--- src/rtl/cpu16_pkg.sv ---
// cpu16_pkg: shared definitions for the CPU16 execute stage.
//  - ALU operation codes as produced by the ALU control unit
//  - default datapath and shift-amount widths
//  - FSM state encoding for the execute stage
//  - is_shift(): true for the iterative shift operations
package cpu16_pkg;

  localparam logic [3:0] ALU_AND = 4'b0000;
  localparam logic [3:0] ALU_SLT = 4'b0001;
  localparam logic [3:0] ALU_OR  = 4'b0010;
  localparam logic [3:0] ALU_XOR = 4'b0011;
  localparam logic [3:0] ALU_ADD = 4'b0100;
  localparam logic [3:0] ALU_SLL = 4'b0110;
  localparam logic [3:0] ALU_SRA = 4'b0111;
  localparam logic [3:0] ALU_SUB = 4'b1100;

  localparam int WIDTH_DEF = 16;
  localparam int SHW_DEF   = 4;

  typedef enum logic {
    IDLE  = 1'b0,
    SHIFT = 1'b1
  } state_t;

  function automatic logic is_shift(input logic [3:0] op);
    return (op == ALU_SLL) || (op == ALU_SRA);
  endfunction

endpackage

--- src/rtl/alu_exec_stage_if.sv ---
// alu_exec_stage_if: handshake bundle between the ALU control unit / consumer
// and the execute stage.
//  master (upstream + consumer side): drives flush, in_valid, alu_op, a_in,
//    b_in, out_ready; observes in_ready, out_valid, result, zero, ovf.
//  slave (execute stage): the mirror image.
interface alu_exec_stage_if
  import cpu16_pkg::*;
#(
  parameter int WIDTH = WIDTH_DEF
);
  logic             flush;
  logic             in_valid;
  logic             in_ready;
  logic [3:0]       alu_op;
  logic [WIDTH-1:0] a_in;
  logic [WIDTH-1:0] b_in;
  logic             out_valid;
  logic             out_ready;
  logic [WIDTH-1:0] result;
  logic             zero;
  logic             ovf;

  modport master (
    output flush, in_valid, alu_op, a_in, b_in, out_ready,
    input  in_ready, out_valid, result, zero, ovf
  );

  modport slave (
    input  flush, in_valid, alu_op, a_in, b_in, out_ready,
    output in_ready, out_valid, result, zero, ovf
  );
endinterface

--- src/rtl/alu_comb_core.sv ---
// alu_comb_core: combinational single-cycle ALU operations.
//  op     in   4      operation code
//  a, b   in   WIDTH  operands (two's complement)
//  result out  WIDTH  AND/OR/XOR/ADD/SUB/SLT result, 0 for any other code
//  ovf    out  1      signed overflow for ADD/SUB, 0 otherwise
module alu_comb_core
  import cpu16_pkg::*;
#(
  parameter int WIDTH = WIDTH_DEF
) (
  input  logic [3:0]              op,
  input  logic signed [WIDTH-1:0] a,
  input  logic signed [WIDTH-1:0] b,
  output logic [WIDTH-1:0]        result,
  output logic                    ovf
);

  logic signed [WIDTH-1:0] sum;
  logic signed [WIDTH-1:0] diff;

  assign sum  = a + b;
  assign diff = a - b;

  always_comb begin
    result = '0;
    ovf    = 1'b0;
    case (op)
      ALU_AND: result = a & b;
      ALU_OR:  result = a | b;
      ALU_XOR: result = a ^ b;
      ALU_ADD: begin
        result = sum;
        ovf    = (a[WIDTH-1] == b[WIDTH-1]) && (sum[WIDTH-1] != a[WIDTH-1]);
      end
      ALU_SUB: begin
        result = diff;
        ovf    = (a[WIDTH-1] != b[WIDTH-1]) && (diff[WIDTH-1] != a[WIDTH-1]);
      end
      ALU_SLT: result = {{(WIDTH-1){1'b0}}, (a < b)};
      default: result = '0;
    endcase
  end

endmodule

--- src/rtl/alu_exec_stage.sv ---
// alu_exec_stage: registered execute stage of the CPU16 datapath.
//  clk, reset   single rising-edge clock, synchronous active-high reset
//  io (slave)   flush, in_valid/in_ready + alu_op/a_in/b_in on the input
//               side; out_valid/out_ready + result/zero/ovf on the output
// Single-cycle ops are written to the output register on the accept edge.
// SLL/SRA with a non-zero shift amount iterate one bit per cycle in a
// shift accumulator and write the output when the last bit is shifted.
// Only one operation is in flight: new work is accepted only in IDLE and
// only when the output register is empty or being drained this cycle.
module alu_exec_stage
  import cpu16_pkg::*;
#(
  parameter int WIDTH = WIDTH_DEF,
  parameter int SHW   = SHW_DEF
) (
  input  logic            clk,
  input  logic            reset,
  alu_exec_stage_if.slave io
);

  state_t                  state_q, state_n;
  logic [SHW-1:0]          count_p0, count_n;
  logic signed [WIDTH-1:0] acc_p0, acc_n;
  logic                    sra_p0, sra_n;
  logic                    vld_p1, vld_n;
  logic [WIDTH-1:0]        result_p1, res_n;
  logic                    zero_p1, zero_n;
  logic                    ovf_p1, ovf_n;

  logic [WIDTH-1:0]        core_res;
  logic                    core_ovf;
  logic                    in_ready;
  logic                    accept;
  logic [SHW-1:0]          shamt;
  logic                    shift_req;
  logic signed [WIDTH-1:0] acc_step;
  logic                    write_out;

  alu_comb_core #(.WIDTH(WIDTH)) u_core (
    .op     (io.alu_op),
    .a      (io.a_in),
    .b      (io.b_in),
    .result (core_res),
    .ovf    (core_ovf)
  );

  assign shamt     = io.b_in[SHW-1:0];
  assign shift_req = is_shift(io.alu_op);
  assign in_ready  = (state_q == IDLE) && (!vld_p1 || io.out_ready) && !io.flush;
  assign accept    = io.in_valid && in_ready;
  assign acc_step  = sra_p0 ? (acc_p0 >>> 1) : (acc_p0 <<< 1);

  always_comb begin
    state_n   = state_q;
    count_n   = count_p0;
    acc_n     = acc_p0;
    sra_n     = sra_p0;
    vld_n     = vld_p1;
    res_n     = result_p1;
    zero_n    = zero_p1;
    ovf_n     = ovf_p1;
    write_out = 1'b0;

    if (io.flush) begin
      state_n = IDLE;
      count_n = '0;
      vld_n   = 1'b0;
    end else begin
      // A drain in this cycle frees the output; a write below may refill it.
      if (vld_p1 && io.out_ready) vld_n = 1'b0;

      case (state_q)
        IDLE: begin
          if (accept) begin
            if (shift_req && (shamt != '0)) begin
              acc_n   = io.a_in;
              count_n = shamt;
              sra_n   = (io.alu_op == ALU_SRA);
              state_n = SHIFT;
            end else begin
              // A zero-distance shift passes operand A straight through.
              write_out = 1'b1;
              res_n     = shift_req ? io.a_in : core_res;
              ovf_n     = shift_req ? 1'b0 : core_ovf;
            end
          end
        end
        SHIFT: begin
          acc_n   = acc_step;
          count_n = count_p0 - SHW'(1);
          if (count_p0 == SHW'(1)) begin
            write_out = 1'b1;
            res_n     = acc_step;
            ovf_n     = 1'b0;
            state_n   = IDLE;
          end
        end
        default: state_n = IDLE;
      endcase

      if (write_out) begin
        vld_n  = 1'b1;
        zero_n = (res_n == '0);
      end
    end
  end

  // ---- stage boundary: shift accumulator (p0) and output register (p1) ----
  always_ff @(posedge clk) begin
    if (reset) begin
      state_q   <= IDLE;
      count_p0  <= '0;
      acc_p0    <= '0;
      sra_p0    <= 1'b0;
      vld_p1    <= 1'b0;
      result_p1 <= '0;
      zero_p1   <= 1'b0;
      ovf_p1    <= 1'b0;
    end else begin
      state_q   <= state_n;
      count_p0  <= count_n;
      acc_p0    <= acc_n;
      sra_p0    <= sra_n;
      vld_p1    <= vld_n;
      result_p1 <= res_n;
      zero_p1   <= zero_n;
      ovf_p1    <= ovf_n;
    end
  end

  assign io.in_ready  = in_ready;
  assign io.out_valid = vld_p1;
  assign io.result    = result_p1;
  assign io.zero      = zero_p1;
  assign io.ovf       = ovf_p1;

endmodule

--- src/flat_wrapper.sv ---
// flat-port wrapper written by rule: the top's interface ports become plain ports
module alu_exec_stage_flat import cpu16_pkg::*;
#(
  parameter int WIDTH = WIDTH_DEF,
  parameter int SHW   = SHW_DEF
)
  (clk, reset, io_flush, io_in_valid, io_alu_op, io_a_in, io_b_in, io_out_ready, io_in_ready, io_out_valid, io_result, io_zero, io_ovf);
  alu_exec_stage_if #(.WIDTH(WIDTH)) io_i ();
  input  logic clk;
  input  logic reset;
  input wire logic [$bits(io_i.flush)-1:0] io_flush;
  input wire logic [$bits(io_i.in_valid)-1:0] io_in_valid;
  input wire logic [$bits(io_i.alu_op)-1:0] io_alu_op;
  input wire logic [$bits(io_i.a_in)-1:0] io_a_in;
  input wire logic [$bits(io_i.b_in)-1:0] io_b_in;
  input wire logic [$bits(io_i.out_ready)-1:0] io_out_ready;
  output wire logic [$bits(io_i.in_ready)-1:0] io_in_ready;
  output wire logic [$bits(io_i.out_valid)-1:0] io_out_valid;
  output wire logic [$bits(io_i.result)-1:0] io_result;
  output wire logic [$bits(io_i.zero)-1:0] io_zero;
  output wire logic [$bits(io_i.ovf)-1:0] io_ovf;
  assign io_i.flush = io_flush;
  assign io_i.in_valid = io_in_valid;
  assign io_i.alu_op = io_alu_op;
  assign io_i.a_in = io_a_in;
  assign io_i.b_in = io_b_in;
  assign io_i.out_ready = io_out_ready;
  assign io_in_ready = io_i.in_ready;
  assign io_out_valid = io_i.out_valid;
  assign io_result = io_i.result;
  assign io_zero = io_i.zero;
  assign io_ovf = io_i.ovf;
  alu_exec_stage #(.WIDTH(WIDTH), .SHW(SHW)) u_core (.clk(clk), .reset(reset), .io(io_i));
endmodule
--- config.mk ---
export PLATFORM = asap7
export DESIGN_NAME = alu_exec_stage_flat
export DESIGN_NICKNAME = d
export VERILOG_FILES = /design/src/rtl/cpu16_pkg.sv /design/src/rtl/alu_exec_stage_if.sv /design/src/rtl/alu_comb_core.sv /design/src/rtl/alu_exec_stage.sv /design/src/flat_wrapper.sv
export SDC_FILE = /design/constraint.sdc
export NUM_CORES = 1
export LEC_CHECK = 0
export BUFFER_PORTS_ARGS = -buffer_cell BUFx2_ASAP7_75t_R
export CORE_AREA = 1 1 12.9 14.3
export CORNER = WC
export DETAILED_ROUTE_END_ITERATION = 6
export DIE_AREA = 0 0 13.9 15.3
export GPL_TIMING_DRIVEN = 0
export HOLD_SLACK_MARGIN = 6.0
export PLACE_DENSITY = 0.89
export REMOVE_ABC_BUFFERS = 1
export SLEW_MARGIN = 20
export SYNTH_ARGS = -nofsm -noshare
export SYNTH_HDL_FRONTEND = slang
export SYNTH_SLANG_ARGS = --single-unit
--- constraint.sdc ---
# times in ps, capacitances in fF
create_clock -name clk -period 690 [get_ports clk]
set_input_delay 138 -clock clk [delete_from_list [all_inputs] [get_ports clk]]
set_output_delay 138 -clock clk [all_outputs]
set_load 5 [all_outputs]
* Word level (Yosys, flattened, before mapping) *
Cells that the tools add are included.

word-level totals
  bits in registers = 41
  output and inout bits = 20
  logic and storage cells = 85

operators by class
  $add $sub $neg = 3
  magnitude comparators = 1
  equal/unequal tests = 16
  multiplexer cells = 31
  bitwise logic cells = 5
  reductions and logical operators = 21

operator list
  kind                                                                   count
  16-bit two-way mux                                                     8
  16-bit case mux with 6 select lines                                    1
  16-bit case mux with 2 select lines                                    2
  16-bit adder                                                           1
  16-bit bitwise AND                                                     1
  16-bit logical NOT                                                     1
  16-bit < comparator                                                    1
  16-bit bitwise OR                                                      1
  16-bit subtractor                                                      1
  16-bit XOR                                                             1
  1-bit two-way mux                                                      13
  4-bit by 3-bit equality test with 1-bit output, second input constant  3
  4-bit by 1-bit equality test with 1-bit output, second input constant  2
  4-bit by 2-bit equality test with 1-bit output, second input constant  2
  4-bit two-way mux                                                      2
  1-bit case mux with 2 select lines                                     4
  4-bit case mux with 2 select lines                                     1
  4-bit AND reduction                                                    2
  1-bit logical AND                                                      7
  4-bit equality test, second input constant                             1
  4-bit logical NOT                                                      1
  2-bit by 1-bit != test with 1-bit output, second input constant        2
  2-bit != test, second input constant                                   2
  2-bit AND reduction                                                    2
  other kinds (10)                                                       15

* Longest topological paths before layout *
Gate-level depths: netlist of the first run.

  depth after elaboration = 9
  mapped depth = 13
  depth with buffers taken out = 13

* By module *
Synthesis of the first run repeated with hierarchy kept, for this count alone.

second synthesis, totals
  cell total of the unflattened synthesis = 791
  area total of the unflattened synthesis = 90.367 µm²

modules (own cells, without submodules)
  module          times used  cells each  area an instance (µm²)  sequential area each (µm²)
  alu_exec_stage  1           413         50.257                  11.956
  alu_comb_core   1           378         40.110                  0.000

* Worst setup path before layout of the first run *
No wires, ideal clock.

  kind = input-to-reg
  start point = in io_a_in[1]
  end point = reg u_core.zero_p1, in the netlist u_core.io.zero
  library setup time = 30.0 ps
  arrival = 688.7 ps
  required time = 660.0 ps
  setup slack = -28.7 ps
  stages = 13
  cells stage by stage = BUFx3 > INVx2 > FAx1 > OR2x2 > MAJx2 > AO32x1 > AOI21x1 > OA211x2 > AO211x2 > OA211x2 > AND5x1 > AND4x1 > AO33x2

between the ends
  word-level cells in the longest chain between the ends = 8
  elaborated cells between the ends (all ways) = 13
  classes of those cells = add/sub: 2; order compare: 1; mux: 6; bitwise: 3; reduce/logical: 1

ends and longest elaborated chain
  item                                             line                   source
  start, declared                                  flat_wrapper.sv:14     input wire logic [$bits(io_i.a_in)-1:0] io_a_in;
  16-bit subtractor, or another cell as far along  alu_comb_core.sv:22    assign diff = a - b;
  16-bit case mux with 6 select lines              alu_comb_core.sv:27    case (op)
  16-bit two-way mux (*)                           alu_exec_stage.sv:83   res_n = shift_req ? io.a_in : core_res;
  16-bit two-way mux (*)                           alu_exec_stage.sv:75   if (shift_req && (shamt != '0)) begin
  16-bit two-way mux (*)                           alu_exec_stage.sv:74   if (accept) begin
  16-bit case mux with 2 select lines (*)          alu_exec_stage.sv:72   case (state_q)
  16-bit two-way mux (*)                           alu_exec_stage.sv:64   if (io.flush) begin
  16-bit logical NOT (*)                           alu_exec_stage.sv:103  zero_n = (res_n == '0);
  end signal, assigned                             alu_exec_stage.sv:126  zero_p1 <= zero_n;
  end, declared                                    alu_exec_stage.sv:27   logic zero_p1, zero_n;

Mark *: on every way between the ends. The rest lies on a longest branch, timed or not. The select of a mux whose other input is x is not followed.
A chain may end at the register's enable or synchronous reset.

* Worst setup path in the final report of the first run *
  start point = in io_alu_op[1]
  end point = reg u_core.zero_p1, in the netlist u_core.io.zero

between the ends
  word-level cells in the longest chain between the ends = 8
  elaborated cells between the ends (all ways) = 22
  classes of those cells = eq/ne: 7; mux: 10; reduce/logical: 5

ends and longest elaborated chain
  item                                                                                       line                                        source
  start, declared                                                                            flat_wrapper.sv:13                          input wire logic [$bits(io_i.alu_op)-1:0] io_alu_op;
  4-bit by 1-bit equality test with 1-bit output, or another cell as far along               alu_comb_core.sv:27
  16-bit case mux with 6 select lines or 1-bit logical OR (tied branches)                    alu_comb_core.sv:27, cpu16_pkg.sv:26
  16-bit two-way mux or 1-bit logical AND (tied branches)                                    alu_exec_stage.sv:83, alu_exec_stage.sv:75
  16-bit two-way mux or 1-bit two-way mux (tied branches)                                    alu_exec_stage.sv:75
  16-bit two-way mux or 1-bit two-way mux (tied branches)                                    alu_exec_stage.sv:74
  16-bit case mux with 2 select lines or 1-bit case mux with 2 select lines (tied branches)  alu_exec_stage.sv:72
  16-bit two-way mux or 1-bit two-way mux (tied branches)                                    alu_exec_stage.sv:64
  16-bit logical NOT or 2-bit AND reduction (tied branches)                                  -

Parallel ways exist; a longest one is shown, timed or not. The select of a mux whose other input is x is not followed.

==> metrics.md, run 1 <==
| Metric | Value |
|---|---|
| Multi-input combinational cell area | 64.5 um^2 |
| Fill cells | 793 |
| RSZ-0062 raised after global routing | false |
| Netlist cell types | 44 |
| Crit-path max cell delay | 81 ps |
| Final Max Slew Viols | 0 |
| Pint | 0.120 mW |
| R2R Setup Slk | 19 ps |
| Critical path class | in -> reg |
| Max-cap check violation count | 0 |
| Period utilization | 98.1% |
| Worst EP required | 752 ps |
| Slew @ Worst Pin | 227 ps |
| Largest family of logic cells by synthesized area | compound AO/OA/AOI/OAI gates |
| Core area | 153 um^2 |
| Synth warn | 1 |
| Top_reg_cell synth | DFFHQNx1 |
| H-tree levels | 2 |
| Mapped Cells | 743 |
| Antenna Violating Nets Remaining | 0 |
| CTS clk-pin slew, worst paths | 32 ps |
| Die area | 213 um^2 |
| Total Routing Usage GR | 11.2% |
| Relative slew slack | 29.0% |
| Mapped Area | 83.7 um^2 |
| Vias in the first global route | 6419 |
| DR iter-0 viols | 227 |
| Drt drc | 0 |
| First-pass GRT wire length | 3.11 mm |
| Vias | 7075 |
| Post-synthesis adder-cell area fraction | 2.84% |
| Place WS | -253 ps |
| Share of flip-flops with an asynchronous set or reset | 0% |
| WHS Path Cells | 1 |
| Type of origin of the critical path | input pin |
| Clock Latency Late Sink | 83 ps |
| PwrDens | 2100 mW/mm^2 |
| Final non-filler cell total | 865 |
| Nets | 811 |
| Compound-gate portion of the synthesized area | 37.6% |
| Most frequent cells in the layout | AND2x2, AO21x1, BUFx2 |
| Vias per cell | 8.18 |
| Final WL | 1.96 mm |
| Router iterations before antenna repair | 4 |
| Sequential power share | 31.5% |
| Row Count | 48 |
| Crit end category | register |
| Reg area | 12.0 um^2 |
| Inserted Clock Buffers | 5 |
| Num ports | 61 |
| Gpl congestion | 0.580 |
| Die Width | 13.9 um |
| Simple-gate share of the synthesized area | 30.0% |
| HPWL Detailed | 1.52 mm |
| R2R depth | 10 |
| Flop and latch count out of synthesis | 41 |
| Total gr overflow | 0 |
| XOR/XNOR Fraction of Synth Area | 6.34% |
| Clock buffer depth | 2 |
| Switching Share | 35.6% |
| Hold/Removal Path Class | reg -> reg |
| Sw power | 0.0670 mW |
| Crit path max-delay cell type | NAND2x2 |
| Largest net degree at the start of global routing | 31 |
| Peak supply drop | 0.896 mV |
| Register area share after synthesis | 14.3% |
| Static Leak | 1060 nW |
| Ant diodes | 0 |
| Clock Power Share | 20.6% |
| Status | completed |
| Setup Skew | 6.74 ps |
| Crit-path cells | BUFx2 -> NOR2x2 -> NAND2x2 -> AOI21x1 -> OR3x1 -> AOI221x1 -> OA221x2 -> OA211x2 -> AND5x1 -> AND4x1 -> AO33x2 |
| Sink Count | 41 |
| Die H | 15.3 um |
| Setup slack after layout | 13.1 ps |
| Setup violations, final | 0 |
| Initial Util | 54.6% |
| Fmax | 1.48 GHz |
| CTS tree | built |
| Avg Cell Area, Syn | 0.113 um^2 |
| CTS Root Cell | BUFx4 |
| Post-layout min period | 677 ps |
| Placed Instances | 845 |
| Fraction of power consumed by combinational cells | 47.9% |
| Routed wire per std cell | 2.26 um |
| CP max FO | 27 |
| Endpoints failing hold | 0 |
| P&R area growth vs syn | 7.07% |
| Crit path DAT | 739 ps |
| Share of layout cells above drive strength 1 | 45.3% |
| I/O Buffers | 60 |
| Most common cell after layout, fill and taps aside | AND2x2 |
layer usage:
metal	GRT usage [%]	wire [um]	share of wire, %	vias up
M1	-	-	-	2730
M2	25.8	671	34	3734
M3	24.3	1000	51	557
M4	1.19	240	12	54
M5	2.33	46	2.3	0
M6	0	0	0	0
M7	0	0	0	-
area by class of cell:
type / count / area share, %
multi-input combinational: 579 / 72.0
inverter: 62 / 3.20
sequential: 41 / 13.3
timing repair buffer: 79 / 7.24
tap: 96 / 3.12
clock buffer: 8 / 1.11
cells in the mapped netlist (7+ instances only):
cell	n	area [um^2]
BUFx2	48	3.50
NOR2x1	29	2.54
OR4x1	16	1.63
AOI211x1	25	4.37
OA21x2	31	3.16
AND4x1	11	1.12
OR2x2	23	2.01
OR3x1	23	2.01
AND2x2	76	6.65
MAJx2	15	1.97
XNOR2x2	14	2.25
OA211x2	50	5.83
AND3x1	29	2.54
NAND2x1	54	4.72
INVx1	60	2.62
AOI21x1	17	1.98
BUFx3	9	0.787
AO21x1	66	5.77
XOR2x2	18	2.89
AO31x2	7	1.63
DFFHQNx1	41	12.0
AO22x1	10	1.31
AO32x1	24	2.80
flip-flops by register name (all words and copies together), names as in the netlist:
register,flops
u_core.acc_p0,16
u_core.count_p0,4
u_core.io.zero,1
u_core.state_q,1
u_core.io.result,16
u_core.sra_p0,1
u_core.io.out_valid,1
u_core.io.ovf,1
power by group through the flow:
stage          logic (mW)  clock network [mW]  registers, mW
3_3_place_gp       0.0858                   0         0.0615
4_1_cts            0.0884              0.0385         0.0592
2_1_floorplan      0.0666                   0         0.0612
5_1_grt            0.0937              0.0405         0.0593
6_report           0.0902              0.0388         0.0592
3_5_place_dp       0.0874                   0         0.0614
stage by stage:
stage	power, mW	utilization (%)	instance area [um^2]	hold WS [ps]	TNS [ps]
after floorplan	0.128	-	79.0	79.8	-250
after global placement	0.147	56.2	86.1	85.1	-4600
after detailed placement	0.149	57.0	87.3	84.4	-1713
after CTS	0.186	58.1	89.1	86.6	0
after global routing	0.193	58.5	89.7	89.9	0
final	0.188	58.5	89.7	87.1	0
timing repair:
item | CTS | global route
pin swaps | 5 | 6
gates resized for setup | 9 | 9
hold buffers | 0 | 0
setup buffers | 7 | 5
endpoints found under the setup margin | 6 | 1
cell families after synthesis:
kind of cell             after synthesis
flip-flops                            41
AO/OA/AOI/OAI                        256
buffers and inverters                123
adder cells (fa/ha/maj)               17
XOR/XNOR                              33
AND/OR/NAND/NOR                      273
critical path: cells and delay by family:
family          cells  cell delay, ps
simple gates        5             322
buf+inv             1              80
compound gates      5             187
path summary, 6_finish.rpt:
path / start / to
min: u_core.acc_p0[15]$_SDFFE_PP0P_ / u_core.acc_p0[15]$_SDFFE_PP0P_
min reg2reg: u_core.acc_p0[15]$_SDFFE_PP0P_ / u_core.acc_p0[15]$_SDFFE_PP0P_
max: io_alu_op[1] / u_core.io.zero$_SDFFE_PP0P_
max reg2reg: u_core.sra_p0$_SDFFE_PP0P_ / u_core.io.zero$_SDFFE_PP0P_
No activity file was read; power rests on OpenSTA's default activity.
==> run 2, diff against run 1 <==
- CORE_AREA: 1 1 12.9 14.3 -> 1 1 12.4 13.7
- DIE_AREA: 0 0 13.9 15.3 -> 0 0 13.4 14.7
- PLACE_DENSITY: 0.89 -> 0.92
- RECOVER_POWER: unset -> 100
- clock period: 690 -> 630 ps (I/O delays scaled with it)
==> metrics.md, run 2 (synthesized netlist as in run 1, its figures left out) <==
| Metric | Value |
|---|---|
| Status | finished, violations left |
| Failing checks | negative setup slack |
| Slew @ Worst Pin | 224 ps |
| Period utilization | 101% |
| Die H | 14.7 um |
| Fin area | 91.2 um^2 |
| Most frequent cells in the layout | AND2x2, BUFx2, AO21x1 |
| CTS tree | built |
| Fmax | 1.57 GHz |
| Vias | 7294 |
| Num ports | 61 |
| Post-layout min period | 639 ps |
| Setup violations, final | 1 |
| Vias in the first global route | 6649 |
| Hold/Removal Path Class | in -> reg |
| Setup Skew | 6.07 ps |
| CTS Root Cell | BUFx4 |
| Placed Instances | 843 |
| HPWL Detailed | 1.51 mm |
| Clock Latency Late Sink | 83 ps |
| Critical path class | in -> reg |
| Final non-filler cell total | 874 |
| Row Count | 46 |
| Die Width | 13.4 um |
| Setup slack after layout | -8.68 ps |
| DR iter-0 viols | 144 |
| First-pass GRT wire length | 3.12 mm |
| Endpoints failing hold | 0 |
| Worst EP required | 692 ps |
| Total gr overflow | 0 |
| Total power draw | 0.205 mW |
| Inserted Clock Buffers | 5 |
| WHS Path Cells | 2 |
| CTS clk-pin slew, worst paths | 39 ps |
| Crit end category | register |
| Max-cap check violation count | 0 |
| Final WL | 1.98 mm |
| Static Leak | 1080 nW |
| Ant diodes | 0 |
| Sink Count | 41 |
| Router iterations before antenna repair | 4 |
| R2R depth | 10 |
| I/O Buffers | 60 |
| CP max FO | 4 |
| Antenna Violating Nets Remaining | 0 |
| P&R area growth vs syn | 8.88% |
| Post-DP Area | 87.5 um^2 |
| RSZ-0062 raised after global routing | true |
| Share of layout cells above drive strength 1 | 46.4% |
| Crit path DAT | 701 ps |
| Clock buffer depth | 2 |
| Hold WS | 75.0 ps |
| Type of origin of the critical path | input pin |
| PwrDens | 2250 mW/mm^2 |
| Drt drc | 0 |
| Gpl congestion | 0.587 |
| Core area | 141 um^2 |
| Routed wire per std cell | 2.27 um |
| Die area | 197 um^2 |
| Initial Util | 59.5% |
| Setup TNS | -8.68 ps |
| H-tree levels | 2 |
| Nets | 824 |
| Vias per cell | 8.35 |
| Relative slew slack | 30.0% |
| Peak supply drop | 0.874 mV |
| Final Max Slew Viols | 0 |
| Total Routing Usage GR | 12.1% |
| Largest net degree at the start of global routing | 31 |
## run 2: routing by layer
layer | wire length [um] | share of wire, % | track usage (%)
M3 | 1020 | 52 | 26.5
M4 | 261 | 13 | 2.26
M6 | 0 | 0 | 0
M7 | 0 | 0 | 0
M2 | 625 | 32 | 26.1
M5 | 70 | 3.5 | 3.46
## run 2: final cells by class
cell class                 instances  area, um^2
clock buffer                       6       0.714
clock inverter                     2       0.146
fill                             711        49.7
inverter                          62        2.92
multi-input combinational        579        64.8
sequential                        41        12.0
tap                               92        2.68
timing repair buffer              92        7.90
## run 2: worst max-delay path, stage by stage
cell	delay [ps]
BUFx12f	22
INVx5	10
AND2x4	26
FAx1	32
OR2x2	47
MAJx2	44
AO32x1	58
BUFx6f	32
AOI21x1	21
BUFx3	36
OR5x1	33
OA21x2	33
AO31x2	34
AND5x2	61
AND4x1	43
AO33x2	43
## run 2: final timing paths
| kind | to | from | slack [ps] |
|---|---|---|---|
| worst min-delay path | u_core.acc_p0[2]$_SDFFE_PP0P_ | reset | 75 |
| worst max register to register | u_core.io.zero$_SDFFE_PP0P_ | u_core.sra_p0$_SDFFE_PP0P_ | 11 |
| worst min register to register | u_core.acc_p0[15]$_SDFFE_PP0P_ | u_core.acc_p0[15]$_SDFFE_PP0P_ | 85 |
| worst max-delay path | u_core.io.zero$_SDFFE_PP0P_ | io_a_in[0] | -9 |
## run 2: power by group
group          total, mW  switching, mW  internal (mW)
combinational      0.102         0.0532         0.0480
clock             0.0384         0.0209         0.0175
sequential        0.0648        0.00157         0.0632
total              0.205         0.0757          0.129
## run 2: repair_timing
item	in CTS	in global routing
pin swaps	20	9
hold endpoints to repair	0	0
setup buffers	17	6
resized for setup	33	2
hold buffers	0	0
setup endpoints to repair	16	1
## run 2: per-stage QoR
stage	util [%]	setup slack (ps)
2_1_floorplan	-	-243
3_3_place_gp	61.1	-399
3_5_place_dp	62.1	-294
4_1_cts	64.5	-7.85
5_1_grt	64.7	-18.9
6_report	64.7	-8.68
==> run 3, diff against run 2 <==
--- a/config.mk
+++ b/config.mk
@@ -8,9 +8,9 @@
 export BUFFER_PORTS_ARGS = -buffer_cell BUFx2_ASAP7_75t_R
-export CORE_AREA = 1 1 12.4 13.7
+export CORE_AREA = 1 1 12.9 14.3
 export CORNER = WC
 export DETAILED_ROUTE_END_ITERATION = 6
-export DIE_AREA = 0 0 13.4 14.7
+export DIE_AREA = 0 0 13.9 15.3
 export GPL_TIMING_DRIVEN = 0
 export HOLD_SLACK_MARGIN = 6.0
-export PLACE_DENSITY = 0.92
+export PLACE_DENSITY = 0.89
 export RECOVER_POWER = 100
==> constraint.sdc (replaced) <==
# times in ps, capacitances in fF
create_clock -name clk -period 520 [get_ports clk]
set_input_delay 0 -clock clk [delete_from_list [all_inputs] [get_ports clk]]
set_output_delay 0 -clock clk [all_outputs]
set_load 5 [all_outputs]
==> metrics.md, run 3 (synthesized netlist as in run 1, its figures left out) <==
| Metric | Value |
|---|---|
| Status | finished, violations left |
| Failing checks | negative setup slack |
| Relative slew slack | 28.8% |
| Die Width | 13.9 um |
| Multi-input combinational cell area | 64.9 um^2 |
| Nets | 833 |
| DR iter-0 viols | 197 |
| Worst EP required | 582 ps |
| Largest net degree at the start of global routing | 31 |
| Hold/Removal Path Class | in -> reg |
| Drt drc | 0 |
| Final non-filler cell total | 887 |
| CTS Root Cell | BUFx4 |
| Gpl congestion | 0.580 |
| Most common cell after layout, fill and taps aside | BUFx2 |
| Most frequent cells in the layout | BUFx2, AND2x2, AO21x1 |
| Placed Instances | 845 |
| Endpoints failing hold | 0 |
| Vias in the first global route | 6615 |
| Period utilization | 110% |
| Post-layout min period | 574 ps |
| Die area | 213 um^2 |
| R2R depth | 10 |
| Row Count | 48 |
| Vias | 7242 |
| Max-cap check violation count | 0 |
| Setup slack after layout | -54.4 ps |
| Antenna Violating Nets Remaining | 0 |
| Ant diodes | 0 |
| Inserted Clock Buffers | 5 |
| H-tree levels | 2 |
| Clock Latency Late Sink | 83 ps |
| Final WL | 2.03 mm |
| Num ports | 61 |
| Static Leak | 1090 nW |
| CTS clk-pin slew, worst paths | 33 ps |
| Fill cells | 782 |
| Layout Utilization | 59.7% |
| Total Routing Usage GR | 11.6% |
| PwrDens | 2740 mW/mm^2 |
| Die H | 15.3 um |
| Routed wire per std cell | 2.29 um |
| Vias per cell | 8.16 |
| Crit end category | register |
| Crit path DAT | 637 ps |
| Slew @ Worst Pin | 228 ps |
| Total power draw | 0.251 mW |
| First-pass GRT wire length | 3.21 mm |
| Fmax | 1.74 GHz |
| Peak supply drop | 1.19 mV |
| CTS tree | built |
| HPWL Detailed | 1.52 mm |
| Router iterations before antenna repair | 4 |
| Setup violations, final | 1 |
| Share of layout cells above drive strength 1 | 47.2% |
| WHS Path Cells | 4 |
| RSZ-0062 raised after global routing | true |
| I/O Buffers | 60 |
| Clock buffer depth | 2 |
| Initial Util | 54.6% |
| Final Max Slew Viols | 0 |
| Setup Skew | 6.92 ps |
| Hold WS | 7.17 ps |
| Reg area | 12.0 um^2 |
| CP max FO | 30 |
| Type of origin of the critical path | input pin |
| Critical path class | in -> reg |
| Core area | 153 um^2 |
| P&R area growth vs syn | 9.23% |
| Total gr overflow | 0 |
| Sink Count | 41 |
run 3: routing by layer:
| layer | track usage [%] | routed length, um | up-vias |
|---|---|---|---|
| M6 | 0 | 0 | 0 |
| M3 | 25.2 | 1040 | 608 |
| M1 | - | - | 2774 |
| M2 | 26.5 | 670 | 3791 |
| M5 | 2.64 | 55 | 0 |
| M4 | 1.19 | 258 | 69 |
| M7 | 0 | 0 | - |
run 3: power by group:
part	total (mW)	internal, mW	switching, mW
Clock	0.0518	0.0276	0.0241
Sequential	0.0784	0.0766	0.00174
Combinational	0.121	0.0560	0.0639
run 3: final timing paths:
check / startpoint / end / slack [ps]
worst max-delay path: io_flush / u_core.io.zero$_SDFFE_PP0P_ / -54
worst min-delay path: io_a_in[13] / u_core.acc_p0[13]$_SDFFE_PP0P_ / 7
worst max register to register: u_core.sra_p0$_SDFFE_PP0P_ / u_core.io.zero$_SDFFE_PP0P_ / -49
worst min register to register: u_core.acc_p0[15]$_SDFFE_PP0P_ / u_core.acc_p0[15]$_SDFFE_PP0P_ / 87
run 3: repair_timing:
| action | in CTS | in global routing |
|---|---|---|
| gates cloned | 1 | 0 |
| hold buffers | 11 | 1 |
| pin swaps | 8 | 4 |
| setup buffers | 19 | 3 |
| endpoints found under the hold margin | 32 | 1 |
| resized for setup | 15 | 3 |
| setup endpoints to repair | 16 | 1 |
run 3: worst max-delay path, stage by stage:
cell and delay (ps):
BUFx2 80, INVx2 93, AND4x2 95, AND5x2 56
AO221x1 43, OA211x2 44, OA221x2 31, OA211x2 41
AND5x2 49, AND4x1 43, AO33x2 42
run 3: area by class of cell:
cell class	instances	area share, %
well taps	96	3.06
flip-flops and latches	41	13.1
clock buffers	8	1.08
repair buffers	101	8.72
multi-input cells	579	70.9
inverters	62	3.11
run 3: metrics by stage:
step | setup WS, ps | cell area, um^2 | setup TNS (ps)
after floorplan | -353 | 79.0 | -5419
after global placement | -514 | 86.1 | -11105
after detailed placement | -285 | 87.3 | -2773
after CTS | -43.5 | 91.3 | -43.5
after global routing | -56.0 | 91.5 | -56.0
final | -54.4 | 91.5 | -54.4
